<file path="src/rtl/clk_mmcm_core_if.sv">
// Output bundle of the fabric clock-enable generator: lock status, downstream reset
// and the divided-clock / fractional-rate strobes.
interface clk_mmcm_core_if;
   logic locked;
   logic rst_out;
   logic clk_25;
   logic ce_25;
   logic ce_frac;

   modport master (output locked, rst_out, clk_25, ce_25, ce_frac);
   modport slave  (input  locked, rst_out, clk_25, ce_25, ce_frac);
endinterface

</file>
<file path="src/rtl/clk_mmcm_core.sv">
// Lock sequencer plus /DIV square wave and exact NUM/DEN fractional strobe, all held
// quiet until the lock interval elapses after a synchronous reset.
module clk_mmcm_core #(
   parameter int DIV         = 4,
   parameter int LOCK_CYCLES = 1024,
   // 27/50 of the 100 MHz board clock gives an exact 54 MHz average strobe rate
   parameter int FRAC_NUM    = 27,
   parameter int FRAC_DEN    = 50
) (
   input  logic            clk,
   input  logic            reset,
   clk_mmcm_core_if.master out_if
);
   localparam int LCW = (LOCK_CYCLES > 1) ? $clog2(LOCK_CYCLES) : 1;
   localparam int DCW = $clog2(DIV);
   localparam int AW  = $clog2(FRAC_DEN) + 1;

   localparam logic [LCW-1:0] LOCK_LAST = LCW'(LOCK_CYCLES - 1);
   localparam logic [DCW-1:0] DIV_HALF  = DCW'(DIV / 2 - 1);
   localparam logic [DCW-1:0] DIV_LAST  = DCW'(DIV - 1);
   localparam logic [AW-1:0]  NUM_W     = AW'(FRAC_NUM);
   localparam logic [AW-1:0]  DEN_W     = AW'(FRAC_DEN);

   generate
      if (DIV < 2 || (DIV % 2) != 0) begin : g_bad_div
         $error("clk_mmcm_core: DIV must be even and >= 2");
      end
      if (LOCK_CYCLES < 1) begin : g_bad_lock
         $error("clk_mmcm_core: LOCK_CYCLES must be >= 1");
      end
      if (FRAC_DEN < 1 || FRAC_NUM < 0 || FRAC_NUM > FRAC_DEN) begin : g_bad_frac
         $error("clk_mmcm_core: need FRAC_DEN >= 1 and 0 <= FRAC_NUM <= FRAC_DEN");
      end
   endgenerate

   logic [LCW-1:0] r_lock_cnt;
   logic           r_locked;
   logic           r_rst_out;
   logic [DCW-1:0] r_div_cnt;
   logic           r_clk_25;
   logic           r_ce_25;
   logic [AW-1:0]  r_acc;
   logic           r_ce_frac;

   logic [AW-1:0]  w_sum;
   logic           w_wrap;
   logic           w_div_half;
   logic           w_div_last;

   // acc < DEN and NUM <= DEN, so the sum always fits in AW bits
   assign w_sum      = r_acc + NUM_W;
   assign w_wrap     = (w_sum >= DEN_W);
   assign w_div_half = (r_div_cnt == DIV_HALF);
   assign w_div_last = (r_div_cnt == DIV_LAST);

   always_ff @(posedge clk) begin
      if (reset) begin
         r_lock_cnt <= '0;
         r_locked   <= 1'b0;
         r_rst_out  <= 1'b1;
      end else begin
         r_rst_out <= !r_locked;
         if (!r_locked) begin
            r_lock_cnt <= r_lock_cnt + 1'b1;
            r_locked   <= (r_lock_cnt == LOCK_LAST);
         end
      end
   end

   always_ff @(posedge clk) begin
      if (reset) begin
         r_div_cnt <= '0;
         r_clk_25  <= 1'b0;
         r_ce_25   <= 1'b0;
      end else if (r_locked) begin
         r_div_cnt <= w_div_last ? '0 : r_div_cnt + 1'b1;
         r_clk_25  <= r_clk_25 ^ (w_div_half | w_div_last);
         r_ce_25   <= w_div_half;
      end
   end

   always_ff @(posedge clk) begin
      if (reset) begin
         r_acc     <= '0;
         r_ce_frac <= 1'b0;
      end else if (r_locked) begin
         r_acc     <= w_wrap ? (w_sum - DEN_W) : w_sum;
         r_ce_frac <= w_wrap;
      end
   end

   assign out_if.locked  = r_locked;
   assign out_if.rst_out = r_rst_out;
   assign out_if.clk_25  = r_clk_25;
   assign out_if.ce_25   = r_ce_25;
   assign out_if.ce_frac = r_ce_frac;
endmodule

</file>
<file path="src/flat_wrapper.sv">
// flat-port wrapper written by rule: the top's interface ports become plain ports
module clk_mmcm_core_flat 
#(
   parameter int DIV         = 4,
   parameter int LOCK_CYCLES = 1024,
                                                                                
   parameter int FRAC_NUM    = 27,
   parameter int FRAC_DEN    = 50
)
  (clk, reset, out_if_locked, out_if_rst_out, out_if_clk_25, out_if_ce_25, out_if_ce_frac);
  clk_mmcm_core_if out_if_i ();
  input  logic clk;
  input  logic reset;
  output wire logic [$bits(out_if_i.locked)-1:0] out_if_locked;
  output wire logic [$bits(out_if_i.rst_out)-1:0] out_if_rst_out;
  output wire logic [$bits(out_if_i.clk_25)-1:0] out_if_clk_25;
  output wire logic [$bits(out_if_i.ce_25)-1:0] out_if_ce_25;
  output wire logic [$bits(out_if_i.ce_frac)-1:0] out_if_ce_frac;
  assign out_if_locked = out_if_i.locked;
  assign out_if_rst_out = out_if_i.rst_out;
  assign out_if_clk_25 = out_if_i.clk_25;
  assign out_if_ce_25 = out_if_i.ce_25;
  assign out_if_ce_frac = out_if_i.ce_frac;
  clk_mmcm_core #(.DIV(DIV), .LOCK_CYCLES(LOCK_CYCLES), .FRAC_NUM(FRAC_NUM), .FRAC_DEN(FRAC_DEN)) u_core (.clk(clk), .reset(reset), .out_if(out_if_i));
endmodule
</file>
<file path="config.mk">
export PLATFORM = ihp-sg13g2
export DESIGN_NAME = clk_mmcm_core_flat
export DESIGN_NICKNAME = d
export VERILOG_FILES = /design/src/rtl/clk_mmcm_core_if.sv /design/src/rtl/clk_mmcm_core.sv /design/src/flat_wrapper.sv
export SDC_FILE = /design/constraint.sdc
export NUM_CORES = 1
export LEC_CHECK = 0
export ABC_CLOCK_PERIOD_IN_PS = 1000
export BUFFER_PORTS_ARGS = -buffer_cell sg13g2_buf_4
export CAP_MARGIN = 0
export CORE_MARGIN = 18
export CORE_UTILIZATION = 54
export CTS_CLUSTER_DIAMETER = 50
export DETAILED_ROUTE_END_ITERATION = 10
export GPL_TIMING_DRIVEN = 0
export PLACE_DENSITY = 0.85
export SETUP_SLACK_MARGIN = 0.15
export SYNTH_ARGS = -nofsm -noshare
export SYNTH_HDL_FRONTEND = slang
export SYNTH_SLANG_ARGS = --single-unit
</file>
<file path="constraint.sdc">
create_clock -name clk -period 1 [get_ports clk]
set_input_delay 0 -clock clk [delete_from_list [all_inputs] [get_ports clk]]
set_output_delay 0 -clock clk [all_outputs]
set_load 0.05 [all_outputs]
</file>
==> impl_metrics.py, run 1 <==
metrics = {
    "status": {
        "outcome": "finished with violations",
        "violations": "setup timing",
    },
    "routing": {
        "vias": 1297,
        "routedWlPerCell_um": 23.2,
        "firstDrtPassIters": 4,
        "avgViaCountPerCell": 5.92,
        "drc_errors": 0,
        "wl_metal2_mm": 2.81,
        "ant_nets": 0,
        "metal4_length_um": 541,
        "metal3_wirelength_mm": 1.73,
        "drt_iter0_drc": 212,
        "wirelength_mm": 5.08,
    },
    "power": {
        "pwr-share-comb": 0.034,
        "p_seq_frac": 0.758,
        "p_per_area_nw_per_um2": 533,
        "internal_power_mw": 1.45,
        "power_mw": 1.71,
        "peakVddDrop_v": 0.00414,
        "p_sw_uw": 262,
        "pwr-share-clk": 0.208,
        "switching_share": 0.153,
        "power_leakage_nw": 85.7,
    },
    "layout": {
        "n_fill_cell": 179,
        "antennaDiodeCount": 0,
        "final_cell_mix": "buf_1, tiehi, nor2_1, dfrbpq_1, buf_2",
        "area_growth_pct": 35.9,
        "final_common_cell": "buf_1",
        "drive_above_1_share": 0.205,
        "final_cells": 219,
        "final_nets": 220,
        "stdcell_area_um2": 3210,
    },
    "floorplan": {
        "std_cell_rows": 17,
        "initial_core_util": 0.559,
        "core-area_um2": 4230,
        "die-area_um2": 10400,
        "die_y_um": 102,
        "floorplan.tapcells": 0,
        "ioPinCount": 7,
        "die_w_um": 102,
    },
    "critical_path": {
        "arrival_ns": 1.44,
        "reg2reg_setup_slack_ns": -0.33,
        "reg2reg_depth": 9,
        "cp.required_ns": 1.11,
        "crit_path_end_kind": "flip-flop",
        "crit_fanout": 4,
        "path_class": "flip-flop to flip-flop",
        "rr_endpoint": "u_core.r_acc[1]",
        "start_kind": "flip-flop",
        "critical_path.startpoint": "u_core.r_acc[0]",
        "r2r_start": "u_core.r_acc[0]",
    },
    "yosys": {
        "avgSynthCellArea_um2": 16.3,
        "synth.mux.area_fraction": 0.0238,
        "seq_area_frac_synth": 0.498,
        "synth_comb_area_leader": "simple AND/OR/NAND/NOR gates",
        "synth_compound_area_frac": 0.0991,
        "yosys.area_share.simple": 0.256,
        "syn-cell-area_um2": 2360,
        "synth-xor-area-share": 0.0861,
        "post_synth_num_cell_types": 26,
        "netlist_instances": 145,
        "ys_warn_count": 1,
        "ys_ff_latch": 24,
    },
    "placement": {
        "placed_cells": 180,
        "dpl_cell_area_um2": 2710,
        "numPortBuffers": 5,
        "place.gp.congestion": 0.462,
        "hpwl_mm": 2.86,
    },
    "clocking": {
        "numCtsBuffers": 5,
        "cts_sinks": 24,
        "root_buffer": "buf_2",
        "cts.htree.levels": 2,
        "cts_max_path_buffers": 2,
        "cts_tree": "built",
        "clk_pin_slew_worst_paths_ns": 0.09,
        "clk_latency_ns": 0.22,
    },
    "sta": {
        "setup_violations": 7,
        "timing.final.crit_share": 1.33,
        "maxSlewViolCount": 0,
        "finalHoldViolations": 0,
        "finalClockSkew_ns": 0.0202,
        "drv_fanout": 0,
        "worst_slack_ns": -0.332,
        "relSlewSlack": 0.909,
        "worstMarginPinSlew_ns": 0.227,
        "fmax_ghz": 0.751,
        "fin_crit_ns": 1.33,
        "setup-tns-final_ns": -1.75,
        "grt_setup_unrepaired": "yes",
    },
    "worst_hold_path": {
        "min_path_cells": 3,
        "hp-start": "reset",
        "holdPathEnd": "u_core.r_acc[6]",
        "hold_path.class": "input pin to flip-flop",
    },
    "global_routing": {
        "gr-total-overflow": 0,
        "grt_pass1_wl_mm": 7.44,
        "antenna_found_initial": 0,
        "grt_pass1_vias": 1178,
        "grt_max_degree": 9,
        "grt_use_total": 0.0660,
    },
    "job": {
        "cap_viol_max_count": 0,
    },
}
through the flow:
step,hold slack (ns),utilization,setup WS [ns]
after CTS,0.00146,0.717,-0.195
final,0.0905,0.759,-0.332
after floorplan,0.185,-,-0.0747
after detailed placement,0.232,0.641,-0.388
after global routing,0.0761,0.759,-0.369
after global placement,0.225,0.629,-0.168
synth_stat cells:
| library cell | count | share of area |
|---|---|---|
| dfrbpq_1 | 24 | 0.50 |
| nor2_1 | 24 | 0.074 |
| nand2_1 | 12 | 0.037 |
| a21oi_1 | 10 | 0.038 |
| buf_1 | 7 | 0.022 |
| nand2b_1 | 7 | 0.027 |
| nor2b_1 | 7 | 0.027 |
| xnor2_1 | 7 | 0.043 |
| xor2_1 | 7 | 0.043 |
| nand3_1 | 6 | 0.023 |
| a221oi_1 | 4 | 0.025 |
| nand4_1 | 4 | 0.018 |
| a22oi_1 | 3 | 0.014 |
| and2_1 | 3 | 0.012 |
| nor3_1 | 3 | 0.012 |
| o21ai_1 | 3 | 0.012 |
| or2_1 | 3 | 0.012 |
| a21o_1 | 2 | 0.011 |
| mux2_1 | 2 | 0.015 |
| buf_8 | 1 | 0.010 |
| inv_1 | 1 | 0.0023 |
| mux2_2 | 1 | 0.0085 |
| nand3b_1 | 1 | 0.0054 |
| nor4_1 | 1 | 0.0046 |
| or3_1 | 1 | 0.0054 |
| tiehi | 1 | 0.0031 |
critical path, cell delays in order, from the launching register on:
cell and delay (ns):
dfrbpq_2 0.21, buf_8 0.07, buf_16 0.06, buf_1 0.11, buf_16 0.10, nand4_1 0.11
nand2_1 0.13, nand3_1 0.15, nand4_1 0.10, mux2_1 0.19
timing repair:
action / in CTS / in global routing
hold buffers: 1 / 1
hold endpoints to repair: 1 / 1
setup buffers: 17 / 12
endpoints found under the setup margin: 18 / 17
pin swaps: 16 / 15
gates resized for setup: 17 / 13
cells by family (layout without fill, tap and decap cells):
kind of cell,after synthesis,after routing
AO/OA/AOI/OAI,22,22
buffers and inverters,9,60
flip-flops,24,24
XOR/XNOR,14,14
AND/OR/NAND/NOR,72,72
other,1,24
multiplexers,3,3
power by group through the flow:
stage | clock, mW | combinational [mW] | sequential [mW]
global placement | 0 | 0.0352 | 1.32
global route | 0.409 | 0.0656 | 1.29
finish | 0.355 | 0.0583 | 1.30
CTS | 0.359 | 0.0485 | 1.29
floorplan | 0 | 0.0306 | 1.32
detailed placement | 0 | 0.0389 | 1.32
how the worst max path moves through the flow:
stage          slack (ns)  cells past startpoint         endpoint
2_1_floorplan       -0.07                      6  u_core.r_acc[1]
3_3_place_gp        -0.17                      6  u_core.r_acc[1]
3_5_place_dp        -0.39                      7  u_core.r_acc[1]
4_1_cts             -0.19                      8  u_core.r_acc[1]
5_1_grt             -0.37                      8  u_core.r_acc[1]
6_report            -0.33                      9  u_core.r_acc[1]
layer usage:
metal / track usage / vias up / part of all wire
Metal5: 0 / - / 0.00020
Metal4: 0.00887 / 2 / 0.11
Metal3: 0.0819 / 86 / 0.34
Metal2: 0.190 / 578 / 0.55
Metal1: - / 631 / -
registers in the layout, summed over array words and instances, names as in the netlist:
register and cells:
u_core.r_div_cnt 2, u_core.out_if.ce_frac 1, u_core.out_if.locked 1, u_core.r_acc 7, u_core.out_if.rst_out 1, u_core.r_lock_cnt 10, u_core.out_if.ce_25 1, u_core.out_if.clk_25 1
layout make-up:
cell class	count	area, um^2	share of cell area
Buffer	8	107	0.0334
Clock buffer	8	67.1	0.0209
Inverter	1	5.44	0.00170
Multi-Input combinational cell	111	1180	0.367
Sequential cell	24	1190	0.370
Tie cell	24	174	0.0543
Timing Repair Buffer	43	490	0.153
No activity file was read; power rests on OpenSTA's default activity.
==> run 2: changes to the inputs <==
--- a/config.mk
+++ b/config.mk
@@ -8,7 +8,7 @@
 export ABC_CLOCK_PERIOD_IN_PS = 1000
 export BUFFER_PORTS_ARGS = -buffer_cell sg13g2_buf_4
 export CAP_MARGIN = 0
-export CORE_MARGIN = 18
+export CORE_MARGIN = 20
 export CORE_UTILIZATION = 54
 export CTS_CLUSTER_DIAMETER = 50
 export DETAILED_ROUTE_END_ITERATION = 10
==> constraint.sdc (replaced) <==
create_clock -name clk -period 1 [get_ports clk]
set_input_delay 0.2 -clock clk [delete_from_list [all_inputs] [get_ports clk]]
set_output_delay 0.2 -clock clk [all_outputs]
set_load 0.05 [all_outputs]
==> run 2 against run 1 <==
Against the previous run:
- the run still ends with setup timing unresolved
- total power shrank 0.17%
- sequential share of layout area down 0.89 points
- count of clock-buffer cells in the layout unchanged
- cell count increased by 2.3%
- clock skew down 0.010 ns
- wire length is 4.9% higher
- clock power about the same
- critical path depth did not move
- sequential cell count unchanged
- worst hold slack better by 0.12 ns
- final area is 2.1% higher
- worst setup slack better by 0.056 ns
- critical path type unchanged
- largest cell class unchanged
- largest power group unchanged
==> impl_metrics.py, run 2 (synthesis results as in run 1) <==
metrics = {
    "status": {
        "outcome": "finished with violations",
        "violations": "setup timing",
    },
    "layout": {
        "final_nets": 225,
        "top_register": "u_core.r_lock_cnt",
        "reg_top3": "u_core.r_lock_cnt (10), u_core.r_acc (7), u_core.r_div_cnt (2)",
        "layout.area.seq_um2": 1180,
        "largest_reg_flops": 10,
        "area_growth_pct": 38.8,
        "n_fill_cell": 138,
        "drive_above_1_share": 0.210,
        "final_cell_mix": "buf_1, tiehi, nor2_1, dfrbpq_1, buf_2",
        "antennaDiodeCount": 0,
        "final_common_cell": "buf_1",
        "multiInputGateArea_um2": 1170,
    },
    "critical_path": {
        "path_common_cell": "buf_8",
        "critical_path.startpoint": "u_core.r_acc[0]",
        "cp_slowest_stage_delay_ns": 0.21,
        "rr_endpoint": "u_core.r_acc[4]",
        "path_cells": "buf_8 -> buf_16 -> buf_1 -> buf_8 -> and2_2 -> a21oi_2 -> a21o_1 -> nand4_1 -> a21oi_1",
        "crit_path_end_kind": "flip-flop",
        "crit_fanout": 5,
        "start_kind": "flip-flop",
        "r2r_start": "u_core.r_acc[0]",
        "path_buf_inv": 4,
        "reg2reg_setup_slack_ns": -0.28,
        "cp_top_family": "compound AO/OA/AOI/OAI gates",
        "crit_slowest_cell": "dfrbpq_2",
        "path_class": "flip-flop to flip-flop",
        "reg2reg_depth": 9,
        "cp.required_ns": 1.09,
        "arrival_ns": 1.36,
    },
    "job": {
        "cap_viol_max_count": 0,
    },
    "sta": {
        "timing.final.crit_share": 1.28,
        "finalHoldViolations": 0,
        "maxSlewViolCount": 0,
        "drv_fanout": 0,
        "worstMarginPinSlew_ns": 0.223,
        "worst_slack_ns": -0.276,
        "fmax_ghz": 0.784,
        "setup-tns-final_ns": -1.52,
        "fin_crit_ns": 1.28,
        "setup_violations": 7,
        "relSlewSlack": 0.911,
        "finalClockSkew_ns": 0.00979,
        "grt_setup_unrepaired": "yes",
    },
    "floorplan": {
        "std_cell_rows": 16,
        "initial_core_util": 0.594,
        "die_y_um": 106,
        "die_w_um": 106,
        "die-area_um2": 11300,
        "floorplan.tapcells": 0,
        "ioPinCount": 7,
        "core-area_um2": 3980,
    },
    "clocking": {
        "clk_pin_slew_worst_paths_ns": 0.08,
        "cts_max_path_buffers": 2,
        "root_buffer": "buf_2",
        "cts_tree": "built",
        "cts.htree.levels": 2,
        "numCtsBuffers": 5,
        "cts_sinks": 24,
        "clk_latency_ns": 0.21,
        "hold_buffers": 0,
    },
    "global_routing": {
        "grt_pass1_wl_mm": 7.59,
        "grt_use_total": 0.0632,
        "antenna_found_initial": 0,
        "gr-total-overflow": 0,
        "grt_pass1_vias": 1210,
        "grt_max_degree": 9,
    },
    "power": {
        "peakVddDrop_v": 0.00380,
        "power_leakage_nw": 72.0,
        "p_per_area_nw_per_um2": 521,
    },
    "placement": {
        "hpwl_mm": 2.87,
        "numPortBuffers": 5,
        "dpl_worst_slack_ns": -0.382,
        "place.gp.congestion": 0.472,
    },
    "routing": {
        "ant_nets": 0,
        "firstDrtPassIters": 4,
        "drc_errors": 0,
        "drt_iter0_drc": 110,
        "wl_metal2_mm": 2.81,
        "metal4_length_um": 573,
        "avgViaCountPerCell": 6.00,
        "routedWlPerCell_um": 23.8,
        "metal3_wirelength_mm": 1.90,
        "vias": 1345,
        "wirelength_mm": 5.33,
    },
    "worst_hold_path": {
        "hold_path.class": "input pin to flip-flop",
        "hp-start": "reset",
        "holdPathEnd": "u_core.r_lock_cnt[0]",
        "min_path_cells": 2,
    },
}
==> run 2: changes by cell type in the layout (fill, tap and decap cells not counted) <==
cell / previous run / this run
buf_2: 10 / 13
buf_1: 36 / 38
dfrbpq_1: 18 / 20
dfrbpq_2: 6 / 4
dlygate4sd3_1: 2 / 0
a21oi_1: 5 / 6
a21oi_2: 5 / 4
buf_16: 3 / 4
buf_8: 3 / 4
==> run 2: area by class of cell <==
| class | instances | share of cell area |
|---|---|---|
| plain buffers | 8 | 0.0393 |
| clock buffers | 8 | 0.0205 |
| inverters | 1 | 0.00166 |
| multi-input cells | 111 | 0.358 |
| flip-flops and latches | 24 | 0.361 |
| tie cells | 24 | 0.0532 |
| repair buffers | 48 | 0.167 |
==> run 2: worst max path at each step <==
stage                           end  slack [ns]  cells past startpoint
floorplan           u_core.r_acc[1]       -0.07                      6
global placement    u_core.r_acc[1]       -0.17                      6
detailed placement  u_core.r_acc[1]       -0.38                      7
CTS                 u_core.r_acc[1]       -0.18                      8
global route        u_core.r_acc[4]       -0.34                      9
finish              u_core.r_acc[4]       -0.28                      9
==> run 2: where the power goes <==
part	switching (mW)	total, mW	internal [mW]
clock	0.220	0.354	0.134
sequential	0.00442	1.30	1.29
combinational	0.0380	0.0562	0.0182
total	0.263	1.71	1.44
==> run 2: metal layers <==
metal | global-route usage | share of wire | vias to the layer above
Metal2 | 0.190 | 0.53 | 609
Metal5 | 0 | 0.0094 | -
Metal3 | 0.0744 | 0.36 | 92
Metal4 | 0.00486 | 0.11 | 2
Metal1 | - | - | 642
==> run 2: repair_timing <==
| item | in CTS | in global routing |
|---|---|---|
| pin swaps | 15 | 14 |
| setup endpoints to repair | 17 | 21 |
| setup buffers | 23 | 13 |
| resized for setup | 17 | 19 |
==> run 2: through the flow <==
step	hold slack (ns)	power, mW	std cells	area (um^2)	util
3_3_place_gp	0.287	1.36	173	2660	0.668
5_1_grt	0.204	1.75	224	3280	0.824
6_report	0.209	1.71	224	3280	0.824
4_1_cts	0.201	1.70	211	3070	0.771
2_1_floorplan	0.277	1.35	168	2590	-
3_5_place_dp	0.303	1.36	180	2710	0.681
==> run 3: changes to the inputs <==
--- a/config.mk
+++ b/config.mk
@@ -8,7 +8,6 @@
 export ABC_CLOCK_PERIOD_IN_PS = 1000
 export BUFFER_PORTS_ARGS = -buffer_cell sg13g2_buf_4
 export CAP_MARGIN = 0
-export CORE_MARGIN = 20
 export CORE_UTILIZATION = 54
 export CTS_CLUSTER_DIAMETER = 50
 export DETAILED_ROUTE_END_ITERATION = 10
==> run 3 against run 2 <==
Against the previous run:
- the flow still finishes with violations (setup timing)
- global-route usage decreased by 0.26 points
- final area shrank 4.2%
- core utilization decreased by 8.1 points
- clock skew hardly changed
- critical path depth is 1 lower
- sequential power about the same
- fmax is 8.2% higher
- combinational power fell by 10%
- register-to-register slack better by 0.097 ns
- count of clock-buffer cells in the layout did not move
- largest cell class is now multi-input gates
==> impl_metrics.py, run 3 (synthesis results as in run 1) <==
metrics = {
    "clocking": {
        "cts_sinks": 24,
        "root_buffer": "buf_2",
        "numCtsBuffers": 5,
        "clk_pin_slew_worst_paths_ns": 0.08,
        "clk_latency_ns": 0.20,
        "cts_max_path_buffers": 2,
        "cts_tree": "built",
        "cts.htree.levels": 2,
    },
    "sta": {
        "drv_fanout": 0,
        "grt_setup_unrepaired": "yes",
        "setup-tns-final_ns": -1.00,
        "finalClockSkew_ns": 0.00988,
        "finalHoldViolations": 0,
        "relSlewSlack": 0.916,
        "timing.final.crit_share": 1.18,
        "worst_slack_ns": -0.179,
        "maxSlewViolCount": 0,
        "fmax_ghz": 0.848,
        "fin_crit_ns": 1.18,
        "worstMarginPinSlew_ns": 0.211,
        "setup_violations": 7,
    },
    "layout": {
        "final_cell_mix": "buf_1, tiehi, nor2_1, dfrbpq_1, buf_2",
        "area_growth_pct": 33.1,
        "stdcell_area_um2": 3140,
        "antennaDiodeCount": 0,
        "drive_above_1_share": 0.213,
        "top_register": "u_core.r_lock_cnt",
        "final_common_cell": "buf_1",
        "final_nets": 217,
        "largest_reg_flops": 10,
        "reg_top3": "u_core.r_lock_cnt (10), u_core.r_acc (7), u_core.r_div_cnt (2)",
    },
    "power": {
        "pwr-share-clk": 0.201,
        "power_leakage_nw": 87.0,
        "peakVddDrop_v": 0.00392,
        "p_seq_frac": 0.769,
        "p_per_area_nw_per_um2": 537,
        "switching_share": 0.144,
        "p_sw_uw": 244,
        "internal_power_mw": 1.44,
        "pwr-share-comb": 0.030,
    },
    "floorplan": {
        "ioPinCount": 7,
        "core-area_um2": 4230,
        "die-area_um2": 10200,
        "std_cell_rows": 17,
        "floorplan.tapcells": 0,
        "initial_core_util": 0.559,
        "die_y_um": 101,
        "die_w_um": 101,
    },
    "global_routing": {
        "grtUsagemetal2": 0.182,
        "antenna_found_initial": 0,
        "metal4_usage": 0.00189,
        "grt_max_degree": 9,
        "gr-total-overflow": 0,
        "grt_pass1_vias": 1148,
        "grt_pass1_wl_mm": 6.99,
        "grt_use_metal3": 0.0743,
        "grt_busiest_layer": "Metal2",
        "grt_use_total": 0.0606,
    },
    "critical_path": {
        "start_kind": "flip-flop",
        "cp.required_ns": 1.10,
        "crit_fanout": 5,
        "path_class": "flip-flop to flip-flop",
        "arrival_ns": 1.27,
        "crit_path_end_kind": "flip-flop",
    },
    "routing": {
        "ant_nets": 0,
        "routedWlPerCell_um": 20.1,
        "wirelength_mm": 4.35,
        "firstDrtPassIters": 4,
        "drt_iter0_drc": 174,
        "drc_errors": 0,
        "vias": 1208,
        "avgViaCountPerCell": 5.59,
    },
    "placement": {
        "numPortBuffers": 5,
        "place.gp.congestion": 0.463,
        "hpwl_mm": 2.70,
        "dpl_cell_area_um2": 2710,
    },
    "status": {
        "violations": "setup timing",
        "outcome": "finished with violations",
    },
    "worst_hold_path": {
        "hold_path.class": "input pin to flip-flop",
    },
    "job": {
        "cap_viol_max_count": 0,
    },
}
## run 3: cell types whose count changed in the layout (fill, tap and decap cells not counted), sizes merged
cell,delta
buf,-8
## run 3: layout make-up
cell class | count | area (um^2)
tie cells | 24 | 174
plain buffers | 8 | 107
flip-flops and latches | 24 | 1180
clock buffers | 8 | 67.1
inverters | 1 | 5.44
repair buffers | 40 | 414
fillers | 191 | 1090
multi-input cells | 111 | 1190
## run 3: critical path: stages (launching register included)
cell	delay, ns
dfrbpq_1	0.20
buf_8	0.08
buf_16	0.07
or2_1	0.10
a221oi_1	0.13
buf_2	0.13
or3_1	0.09
nand4_1	0.11
mux2_1	0.16
## run 3: what timing repair did
action,CTS,global route
cloned,0,0
pin swaps,10,15
setup buffers,20,8
gates resized for setup,15,15
hold buffers,0,0
setup endpoints to repair,17,19
## run 3: final timing paths
check	startpoint	end	slack [ns]	depth (start not counted)
worst max-delay path	u_core.r_acc[0]	u_core.r_acc[1]	-0.18	8
worst min-delay path	reset	u_core.r_lock_cnt[0]	0.22	2
worst min register to register	u_core.r_div_cnt[1]	u_core.r_div_cnt[1]	0.31	2
worst max register to register	u_core.r_acc[0]	u_core.r_acc[1]	-0.18	8
## run 3: power by group through the flow
stage          registers [mW]  logic [mW]  clock network (mW)
6_report                 1.30      0.0505               0.340
2_1_floorplan            1.32      0.0306                   0
5_1_grt                  1.29      0.0569               0.395
3_5_place_dp             1.32      0.0388                   0
4_1_cts                  1.29      0.0458               0.353
3_3_place_gp             1.32      0.0350                   0
## run 3: metal layers
metal,share of wire,vias up,wire (um)
Metal1,-,630,-
Metal2,0.59,539,2560
Metal3,0.36,39,1580
Metal4,0.050,0,218
Metal5,0,-,0
## run 3: per-stage QoR
| step | setup WS, ns | hold slack, ns | total power, mW | utilization | instances |
|---|---|---|---|---|---|
| CTS | -0.168 | 0.208 | 1.69 | 0.710 | 208 |
| floorplan | -0.0747 | 0.277 | 1.35 | - | 168 |
| finish | -0.179 | 0.218 | 1.69 | 0.743 | 216 |
| global route | -0.279 | 0.219 | 1.74 | 0.743 | 216 |
| detailed placement | -0.380 | 0.289 | 1.36 | 0.641 | 180 |
| global placement | -0.162 | 0.288 | 1.36 | 0.629 | 173 |
